**src/rtl/seq_divider_pkg.sv**
```systemverilog
// seq_divider_pkg: shared types and widths for the iterative restoring divider.
package seq_divider_pkg;

    typedef enum logic [1:0] {
        IDLE,
        RUN,
        DONE
    } state_t;

    localparam int DIV_W = 3;
    localparam int CNT_W = $clog2(2 * DIV_W + 1);

endpackage

```
**src/rtl/seq_divider_div_step.sv**
```systemverilog
// div_step: one combinational restoring-division step (shift in a bit, trial subtract).
module div_step
    import seq_divider_pkg::*;
#(
    parameter int W = DIV_W
) (
    input  logic [W-1:0] r_in,
    input  logic         bit_in,
    input  logic [W-1:0] divisor,
    output logic [W-1:0] r_out,
    output logic         q_bit
);

    logic [W:0] shifted;
    logic [W:0] diff;

    // The W+1-bit trial value; only its low W bits survive to the next step.
    assign shifted = {r_in, bit_in};
    assign diff    = shifted - {1'b0, divisor};
    assign q_bit   = shifted >= {1'b0, divisor};
    assign r_out   = q_bit ? diff[W-1:0] : shifted[W-1:0];

endmodule

```
**src/rtl/seq_divider.sv**
```systemverilog
// seq_divider: 2W/W unsigned restoring divider, one quotient bit per clock.
// Optional SEQ_DIVIDER_DBZ_EN: zero divisor finishes at once and raises dbz.
module seq_divider
    import seq_divider_pkg::*;
#(
    parameter int W = DIV_W
) (
    input  logic           clk,
    input  logic           rst,
    input  logic           start,
    input  logic [2*W-1:0] dividend,
    input  logic [W-1:0]   divisor,
    output logic           busy,
    output logic           done,
    output logic [2*W-1:0] quotient,
    output logic [W-1:0]   remainder,
    output logic           dbz
);

    localparam int CW = $clog2(2 * W + 1);

    state_t         state;
    state_t         state_nx;
    logic [2*W-1:0] dvd;
    logic [W-1:0]   dvs;
    logic [W-1:0]   r;
    logic [W-1:0]   r_nx;
    logic           q_bit;
    logic [CW-1:0]  cnt;
    logic           accept;
    logic           last;
    logic           zero_div;

    assign accept = start && (state != RUN);
    assign last   = cnt == CW'(2 * W - 1);
    assign busy   = state == RUN;
    assign done   = state == DONE;

`ifdef SEQ_DIVIDER_DBZ_EN
    logic dbz_q;
    assign zero_div = divisor == '0;
    assign dbz      = dbz_q;
`else
    assign zero_div = 1'b0;
    assign dbz      = 1'b0;
`endif

    div_step #(.W(W)) u_step (
        .r_in    (r),
        .bit_in  (dvd[2*W-1]),
        .divisor (dvs),
        .r_out   (r_nx),
        .q_bit   (q_bit)
    );

    always_ff @(posedge clk) begin
        if (rst) state <= IDLE;
        else     state <= state_nx;
    end

    always_comb begin
        state_nx = state;
        unique case (state)
            IDLE, DONE: begin
                if (start) state_nx = zero_div ? DONE : RUN;
                else       state_nx = IDLE;
            end
            RUN:     if (last) state_nx = DONE;
            default: state_nx = IDLE;
        endcase
    end

    // dvd doubles as the quotient shift register: dividend bits leave at
    // the top while quotient bits enter at the bottom.
    always_ff @(posedge clk) begin
        if (rst) begin
            dvd       <= '0;
            dvs       <= '0;
            r         <= '0;
            cnt       <= '0;
            quotient  <= '0;
            remainder <= '0;
`ifdef SEQ_DIVIDER_DBZ_EN
            dbz_q     <= 1'b0;
`endif
        end else if (accept) begin
            dvd <= dividend;
            dvs <= divisor;
            r   <= '0;
            cnt <= '0;
            if (zero_div) begin
                quotient  <= '1;
                remainder <= dividend[W-1:0];
`ifdef SEQ_DIVIDER_DBZ_EN
                dbz_q     <= 1'b1;
`endif
            end
        end else if (state == RUN) begin
            dvd <= {dvd[2*W-2:0], q_bit};
            r   <= r_nx;
            cnt <= cnt + 1'b1;
            if (last) begin
                quotient  <= {dvd[2*W-2:0], q_bit};
                remainder <= r_nx;
`ifdef SEQ_DIVIDER_DBZ_EN
                dbz_q     <= 1'b0;
`endif
            end
        end
    end

endmodule

```
**config.mk**
```make
export PLATFORM = ihp-sg13g2
export DESIGN_NAME = seq_divider
export DESIGN_NICKNAME = d
export VERILOG_FILES = /design/src/rtl/seq_divider_pkg.sv /design/src/rtl/seq_divider_div_step.sv /design/src/rtl/seq_divider.sv
export SDC_FILE = /design/constraint.sdc
export NUM_CORES = 1
export LEC_CHECK = 0
export BUFFER_PORTS_ARGS = -buffer_cell sg13g2_buf_4
export CAP_MARGIN = 15
export CORE_ASPECT_RATIO = 0.6
export CORE_UTILIZATION = 40
export CTS_BUF_LIST = sg13g2_buf_4 sg13g2_buf_8
export DETAILED_ROUTE_END_ITERATION = 8
export GPL_ROUTABILITY_DRIVEN = 0
export SYNTH_ARGS = -nofsm -noshare
export SYNTH_HDL_FRONTEND = slang
export SYNTH_SLANG_ARGS = --single-unit
```
**constraint.sdc**
```tcl
create_clock -name clk -period 1.8 [get_ports clk]
set_input_delay 0.45 -clock clk [delete_from_list [all_inputs] [get_ports clk]]
set_output_delay 0.45 -clock clk [all_outputs]
set_load 0.02 [all_outputs]
```
-- Word-level counts from Yosys, hierarchy flattened
Cells that the tools add are included.
- register bits: 26
- bits of input ports: 12
- output and inout port bits: 12
- logic and storage cells: 34
- add/subtract/negate cells: 2
- magnitude comparators: 1
- eq/ne operators: 5
- mux-type cells: 12
- bitwise logic cells: 1
- reductions and logical operators: 6
- operators by type and width (operator ; count):
    6-bit two-way mux ; 5
    3-bit two-way mux ; 4
    4-bit by 3-bit greater-or-equal comparator with 1-bit output ; 1
    2-bit by 1-bit != test with 1-bit output (second input constant) ; 2
    2-bit one-hot mux with 2 select lines ; 1
    2-bit OR reduction ; 2
    3-bit by 1-bit adder with 3-bit output (second input constant) ; 1
    3-bit equality test (second input constant) ; 1
    3-bit AND reduction ; 1
    3-bit subtractor ; 1
    2-bit by 1-bit equality test with 1-bit output (second input constant) ; 1
    2-bit equality test (second input constant) ; 1
    2-bit logical NOT ; 1
    2-bit two-way mux ; 1
    2-bit nonzero test ; 1
    1-bit logical AND ; 1
    1-bit two-way mux ; 1
    1-bit NOT ; 1

-- Logic depth before layout (Yosys ltp)
Gate-level depths: netlist of run 1.
- depth in word-level cells: 5
- mapped depth: 6
- gate-level depth less buffers: 5

-- Modules after synthesis
A second synthesis of run 1 with hierarchy kept.
- cell total of the unflattened synthesis: 156
- area, all modules: 2632.7 sq um
- modules (own cells, without submodules) (module ; times used ; cells an instance ; area an instance (sq um) ; seq. area each (sq um)):
    seq_divider ; 1 ; 130 ; 2391.3 ; 1273.7
    div_step ; 1 ; 26 ; 241.3 ; 0.0

-- Least setup slack after synthesis of run 1
OpenSTA, ideal clock, no wires.
- kind: input port to flip-flop
- from: in start
- to: reg dvd[4]
- library setup time: 126 ps
- arrival: 968 ps
- required time: 1674 ps
- slack: 706 ps
- stages on the path: 5
- path buffers: 2
- path through: buf_2 > buf_1 > mux2_1 > nor2_1 > nor3_1
- cells in the longest elaborated chain, start to end: 2
- elaborated cells on any way between the ends: 3
- classes of those cells: mux (1); reduce/logical (2)
- ends and longest elaborated chain (what ; RTL line ; RTL):
    start: declaration ; seq_divider.sv:10 ; input logic start,
    1-bit logical AND (*) ; seq_divider.sv:34 ; assign accept = start && (state != RUN);
    6-bit two-way mux / 2-bit nonzero test (equally long branches) ; n/a ;
    end signal: assignment ; seq_divider.sv:87 ; dvd <= dividend;
    end signal: assignment ; seq_divider.sv:99 ; dvd <= {dvd[2*W-2:0], q_bit};
    end: declaration ; seq_divider.sv:24 ; logic [2*W-1:0] dvd;
Mark *: on every way between the ends. The rest lies on a longest branch, timed or not.
A chain may end at the register's enable or synchronous reset.

-- Worst setup path after layout of run 1
- from: reg state[0]
- to: out busy
- cells in the longest elaborated chain, start to end: 1
- ends and longest elaborated chain (what ; RTL line ; RTL):
    start: declaration ; seq_divider.sv:22 ; state_t state;
    start signal: assignment ; seq_divider.sv:58 ; else state <= state_nx;
    2-bit by 1-bit equality test with 1-bit output ; seq_divider.sv:36 ; assign busy = state == RUN;
    end: declaration ; seq_divider.sv:13 ; output logic busy,
No other way between the ends.

==> metrics.yaml, run 1 <==
global_route:
  grt_pass1_wl_um: 7710
  grt.total_usage: 0.0523
  grt-busiest-layer: "Metal2"
  antenna_found_initial: 0
  grt_pass1_vias: 1224
  grt.metal2_usage: 0.135
  use_metal3: 0.0821
  grt_max_degree: 9
  overflow: 0
  metal4_usage: 0
finish:
  final_nets: 227
  post-route-cell-area_sq_um: 3120
  antenna-diode-count: 0
  area_growth_pct: 21.6
  fin_cells: 215
  fillers: 360
  seq_area_sq_um: 1270
  layout-drive-gt1-share: 0.149
  multi_input_area_sq_um: 1150
synthesis:
  synth_most_common_cell: "dfrbpq_1"
  synth_top_area_cell: "dfrbpq_1"
  synth_top_area_share: 0.496
  ys.flop_type: "dfrbpq_1"
  avgSynthCellArea_sq_um: 15.8
  synth_cell_types: 31
  yosysSeqAreaShare: 0.496
  synth_common_cells: "dfrbpq_1 (26), nand2_1 (20), nor2_1 (18), a21oi_1 (15), o21ai_1 (10)"
  yosysWarnings: 1
  syn-cell-area_sq_um: 2570
  netlist_instances: 163
  synth_area_leaders: "dfrbpq_1 (50%), mux2_1 (5.7%), nand2_1 (5.7%), a21oi_1 (5.3%), nor2_1 (5.1%)"
  ys_ff_latch: 26
die:
  core_area_sq_um: 6210
  chipHeight_um: 97.1
  fp.dieW_um: 138
  dieArea_sq_um: 13400
  ios: 24
  tapCellCount: 0
  initial_core_util: 0.413
  rows: 16
worst_setup_path:
  start_kind: "flop"
  cp-end-kind: "output port"
  crit_fanout: 8
  path_class: "reg2out"
  crit_chain: "nand2b_1, inv_1, buf_4"
  crit_path_top_delay_cell: "inv_1"
  critPathArrivalTime_ns: 0.98
  slowest_delay_ns: 0.22
  worstPathRequired_ns: 1.35
power:
  irDropWorstVdd_uv: 3350
  powerDensity_nw_per_um2: 370
  p_leak_nw: 208
timing:
  tns_ns: 0
  fmaxAchievable_mhz: 700
  setup_viol: 0
  finClkSkew_ns: 0.00309
  rsz0062_at_grt: "false"
  slew_headroom: 0.889
  fin_crit_sh: 0.794
  hold_viol: 0
  slew_violations: 0
  drv_fanout: 0
  tightest_slew_ns: 0.277
  min_period_ns: 1.43
detailed_routing:
  viasPerCell: 5.59
  routedWlPerCell_um: 21.9
  routed_wirelength_um: 4700
  first_pass_iters: 4
  drt_iter0_drc: 100
  via_count: 1202
  wl_metal4_um: 62
  dr_wl_metal3_um: 2220
  wl_metal2_um: 2420
  drc: 0
  ant_nets: 0
place:
  portBuffers: 22
  dp_hpwl_um: 3690
  postPlaceCellArea_sq_um: 3040
  place_inst: 208
cts:
  post-cts-setup-buffers: 0
  cts_buffer_depth: 2
  tritoncts: "done"
  clock_latency_ns: 0.20
  cts_resized: 0
  root_buffer: "buf_4"
  htreeDepth: 2
  clk_pin_slew_ns: 0.05
  clock-sinks: 26
  cts_made_buffers: 5
  holdBufCountCts: 0
run:
  max_cap_violations: 0
min_path:
  holdCritPathClass: "reg2reg"
run_status:
  status: "finished clean"
state kept, by name (all words and copies together) (netlist names):
register / count
dvd: 6
quotient: 6
cnt: 3
dvs: 3
r: 3
remainder: 3
state: 2
per-stage QoR:
step	setup WS [ns]	hold WS, ns	util	power [mW]
4_1_cts	0.331	0.306	0.503	1.17
3_3_place_gp	0.566	0.287	0.489	0.929
3_5_place_dp	0.524	0.291	0.489	0.932
6_report	0.371	0.301	0.503	1.16
2_1_floorplan	0.706	0.284	-	0.899
5_1_grt	0.251	0.317	0.503	1.20
power breakdown:
| group | internal (mW) | switching (mW) | total [mW] |
|---|---|---|---|
| clock network | 0.106 | 0.127 | 0.233 |
| logic | 0.0488 | 0.0556 | 0.104 |
| registers | 0.804 | 0.0144 | 0.818 |
per-layer routing:
layer | part of all wire | vias to the layer above
Metal5 | 0 | -
Metal4 | 0.013 | 0
Metal3 | 0.47 | 12
Metal2 | 0.51 | 545
Metal1 | - | 645
placed cells by master (no fill, tap or decap), types with 5 or more instances in the layout:
cell type / instances
nor3_1: 8
nand2b_1: 5
buf_1: 9
tiehi: 26
nand3b_1: 5
dfrbpq_1: 26
inv_1: 8
o21ai_1: 10
a21oi_1: 15
buf_4: 27
mux2_1: 8
nor2_1: 18
nand2_1: 20
nand3_1: 7
layout make-up:
cell class | count | share of cell area
Sequential cell | 26 | 0.408
Multi-Input combinational cell | 118 | 0.369
Timing Repair Buffer | 31 | 0.123
Tie cell | 27 | 0.0628
Clock buffer | 5 | 0.0232
Inverter | 6 | 0.0105
Clock inverter | 2 | 0.00349
path summary, 6_finish.rpt:
kind	from	endpoint	slack (ns)	cells after the start
min	remainder[2]	remainder[2]	0.30	2
min reg2reg	remainder[2]	remainder[2]	0.30	2
max	state[0]	busy	0.37	3
max reg2reg	cnt[0]	remainder[2]	0.51	6
worst max-delay path: cells and delay by family (launching register included):
family	cells	cell delay, ns
flip-flops	1	0.20
buffers and inverters	2	0.38
AND/OR/NAND/NOR	1	0.20
cell families (layout without fill, tap and decap cells):
family / after synthesis / count (layout) / synth area share
simple gates: 78 / 78 / 0.267
compound gates: 29 / 29 / 0.108
buf+inv: 17 / 44 / 0.0495
mux: 8 / 8 / 0.0565
flops: 26 / 26 / 0.496
other cells: 2 / 27 / 0.00565
xor+xnor: 3 / 3 / 0.0170
Note: power is estimated with default switching activity, not from simulation.
==> inputs of run 2 (changes only) <==
==> constraint.sdc (replaced) <==
create_clock -name clk -period 1.49 [get_ports clk]
set_input_delay 0.3725 -clock clk [delete_from_list [all_inputs] [get_ports clk]]
set_output_delay 0.3725 -clock clk [all_outputs]
set_load 0.02 [all_outputs]
==> run 2 against run 1 <==
Against the previous run:
- non-clock buffer count stayed put
- flip-flop and latch count stayed put
- routed wire length is 2.4% lower
- power is 20% higher
- sequential share of layout area stayed put
- register-to-register slack worse by 0.17 ns
- worst setup slack worse by 0.13 ns
- clock skew is 0.0021 ns higher
- global-route usage is 0.084 points lower
- clock power is 19% higher
- core utilization stayed put
- largest cell class unchanged
- highest routed layer is now Metal5
==> metrics.yaml, run 2 (same netlist as run 1, synthesis figures left out) <==
run:
  max_cap_violations: 0  # unchanged
global_route:
  overflow: 0  # unchanged
  grt_pass1_wl_um: 7700  # was 7710 um
  grt.total_usage: 0.0515  # was 0.0523
  grt_pass1_vias: 1267  # was 1224
  grt_max_degree: 9  # unchanged
  antenna_found_initial: 0  # unchanged
place:
  dp_hpwl_um: 3600  # was 3690 um
  postPlaceCellArea_sq_um: 3040  # unchanged
  portBuffers: 22  # unchanged
  pre_cts_slack_ns: 0.340  # was 0.524 ns
detailed_routing:
  first_pass_iters: 4  # unchanged
  routed_wirelength_um: 4590  # was 4700 um
  via_count: 1170  # was 1202
  ant_nets: 0  # unchanged
  drt_iter0_drc: 118  # was 100
  viasPerCell: 5.44  # was 5.59
  drc: 0  # unchanged
  routedWlPerCell_um: 21.3  # was 21.9 um
timing:
  setup_slack_ns: 0.239  # was 0.371 ns
  fmaxAchievable_mhz: 800
  finClkSkew_ns: 0.00521  # was 0.00309 ns
  tns_ns: 0  # unchanged
  fin_crit_sh: 0.839
  tightest_slew_ns: 0.262  # was 0.277 ns
  min_period_ns: 1.25
  hold_viol: 0  # unchanged
  setup_viol: 0  # unchanged
  rsz0062_at_grt: "false"  # unchanged
  slew_violations: 0  # unchanged
  slew_headroom: 0.895  # was 0.889
  drv_fanout: 0  # unchanged
power:
  power_switching_share: 0.167  # was 0.170
  p_sw_uw: 233  # was 197 uW
  total_power_mw: 1.39  # was 1.16 mW
  comb_power_share: 0.090  # about the same
  power.share.clock: 0.199  # was 0.202
  irDropWorstVdd_uv: 2600  # was 3350 uV
  seqPwrFrac: 0.710  # was 0.708
  powerDensity_nw_per_um2: 446  # was 370 nW/um^2
  p_leak_nw: 205  # was 208 nW
  internal-power_mw: 1.16  # was 959 uW
cts:
  tritoncts: "done"  # unchanged
  root_buffer: "buf_4"  # unchanged
  clk_pin_slew_ns: 0.05  # about the same
  post-cts-setup-buffers: 0  # unchanged
  holdBufCountCts: 0  # unchanged
  cts_resized: 0  # unchanged
  cts_made_buffers: 5  # unchanged
  cts_buffer_depth: 2  # unchanged
  clock_latency_ns: 0.20  # about the same
  htreeDepth: 2  # unchanged
  clock-sinks: 26  # unchanged
worst_setup_path:
  r2r-start: "dvd[5]"  # was cnt[0]
  worstPathRequired_ns: 1.12  # was 1.35 ns
  rrSetupSlack_ns: 0.34  # was 0.51 ns
  reg2reg_depth: 5  # was 6
  start_kind: "flop"  # unchanged
  path_class: "reg2out"  # unchanged
  crit_fanout: 8  # unchanged
  critPathArrivalTime_ns: 0.88  # was 0.98 ns
  cp-end-kind: "output port"  # unchanged
  rr_endpoint: "remainder[2]"  # unchanged
die:
  initial_core_util: 0.413  # unchanged
  ios: 24  # unchanged
  dieArea_sq_um: 13400  # unchanged
  chipHeight_um: 97.1  # unchanged
  core_area_sq_um: 6210  # unchanged
  rows: 16  # unchanged
  tapCellCount: 0  # unchanged
  fp.dieW_um: 138  # unchanged
finish:
  final_nets: 227  # unchanged
  seq_area_sq_um: 1270  # unchanged
  layout-drive-gt1-share: 0.149  # unchanged
  antenna-diode-count: 0  # unchanged
  final_core_util: 0.503  # unchanged
  final_cell_mix: "buf_4 (27), dfrbpq_1 (26), tiehi (26)"  # unchanged
  fillers: 379  # was 360
  top_regs: "dvd x6, quotient x6"  # unchanged
  final_common_cell: "buf_4"  # unchanged
  area_growth_pct: 21.6  # unchanged
  multi_input_area_sq_um: 1150  # unchanged
  post-route-cell-area_sq_um: 3120  # unchanged
min_path:
  whs_endpoint: "dvs[1]"  # was remainder[2]
  holdPathStages: 2  # unchanged
  holdCritPathClass: "in2reg"  # was reg2reg
  holdCritStartpoint: "rst"  # was remainder[2]
run_status:
  status: "finished clean"  # unchanged
run 2: cell counts in the layout (fill, tap and decap cells not counted):
Identical to the previous run, type by type.
run 2: how the worst max path moves through the flow:
stage | from | to | slack, ns
4_1_cts | state[0] | busy | 0.24
2_1_floorplan | start | dvd[4] | 0.47
6_report | state[0] | busy | 0.24
3_3_place_gp | rst | dvd[1] | 0.37
5_1_grt | state[0] | busy | 0.16
3_5_place_dp | dvd[5] | remainder[2] | 0.34
run 2: power by group through the flow:
stage               sequential, mW  combinational, mW  clock [mW]
floorplan                    0.996             0.0903           0
global placement              1.00              0.123           0
detailed placement            1.00              0.124           0
CTS                          0.988              0.125       0.290
global route                 0.990              0.142       0.321
finish                       0.989              0.126       0.277
run 2: per-layer routing:
metal | wire [um] | track usage
Metal2 | 2320 | 0.130
Metal3 | 2100 | 0.0826
Metal4 | 158 | 0
Metal5 | 18 | 0
run 2: final cells by class:
cell class / instances / share of cell area
sequential: 26 / 0.408
multi-input combinational: 118 / 0.369
timing repair buffer: 31 / 0.123
tie: 27 / 0.0628
clock buffer: 5 / 0.0232
inverter: 6 / 0.0105
clock inverter: 2 / 0.00349
run 2: critical path: stages (launching register included):
cell      delay (ns)
dfrbpq_1        0.20
nand2b_1        0.12
inv_1           0.19
buf_4           0.16
run 2: through the flow:
stage | hold slack (ns) | instances
3_5_place_dp | 0.304 | 208
3_3_place_gp | 0.291 | 208
2_1_floorplan | 0.284 | 188
4_1_cts | 0.302 | 215
6_report | 0.308 | 215
5_1_grt | 0.288 | 215
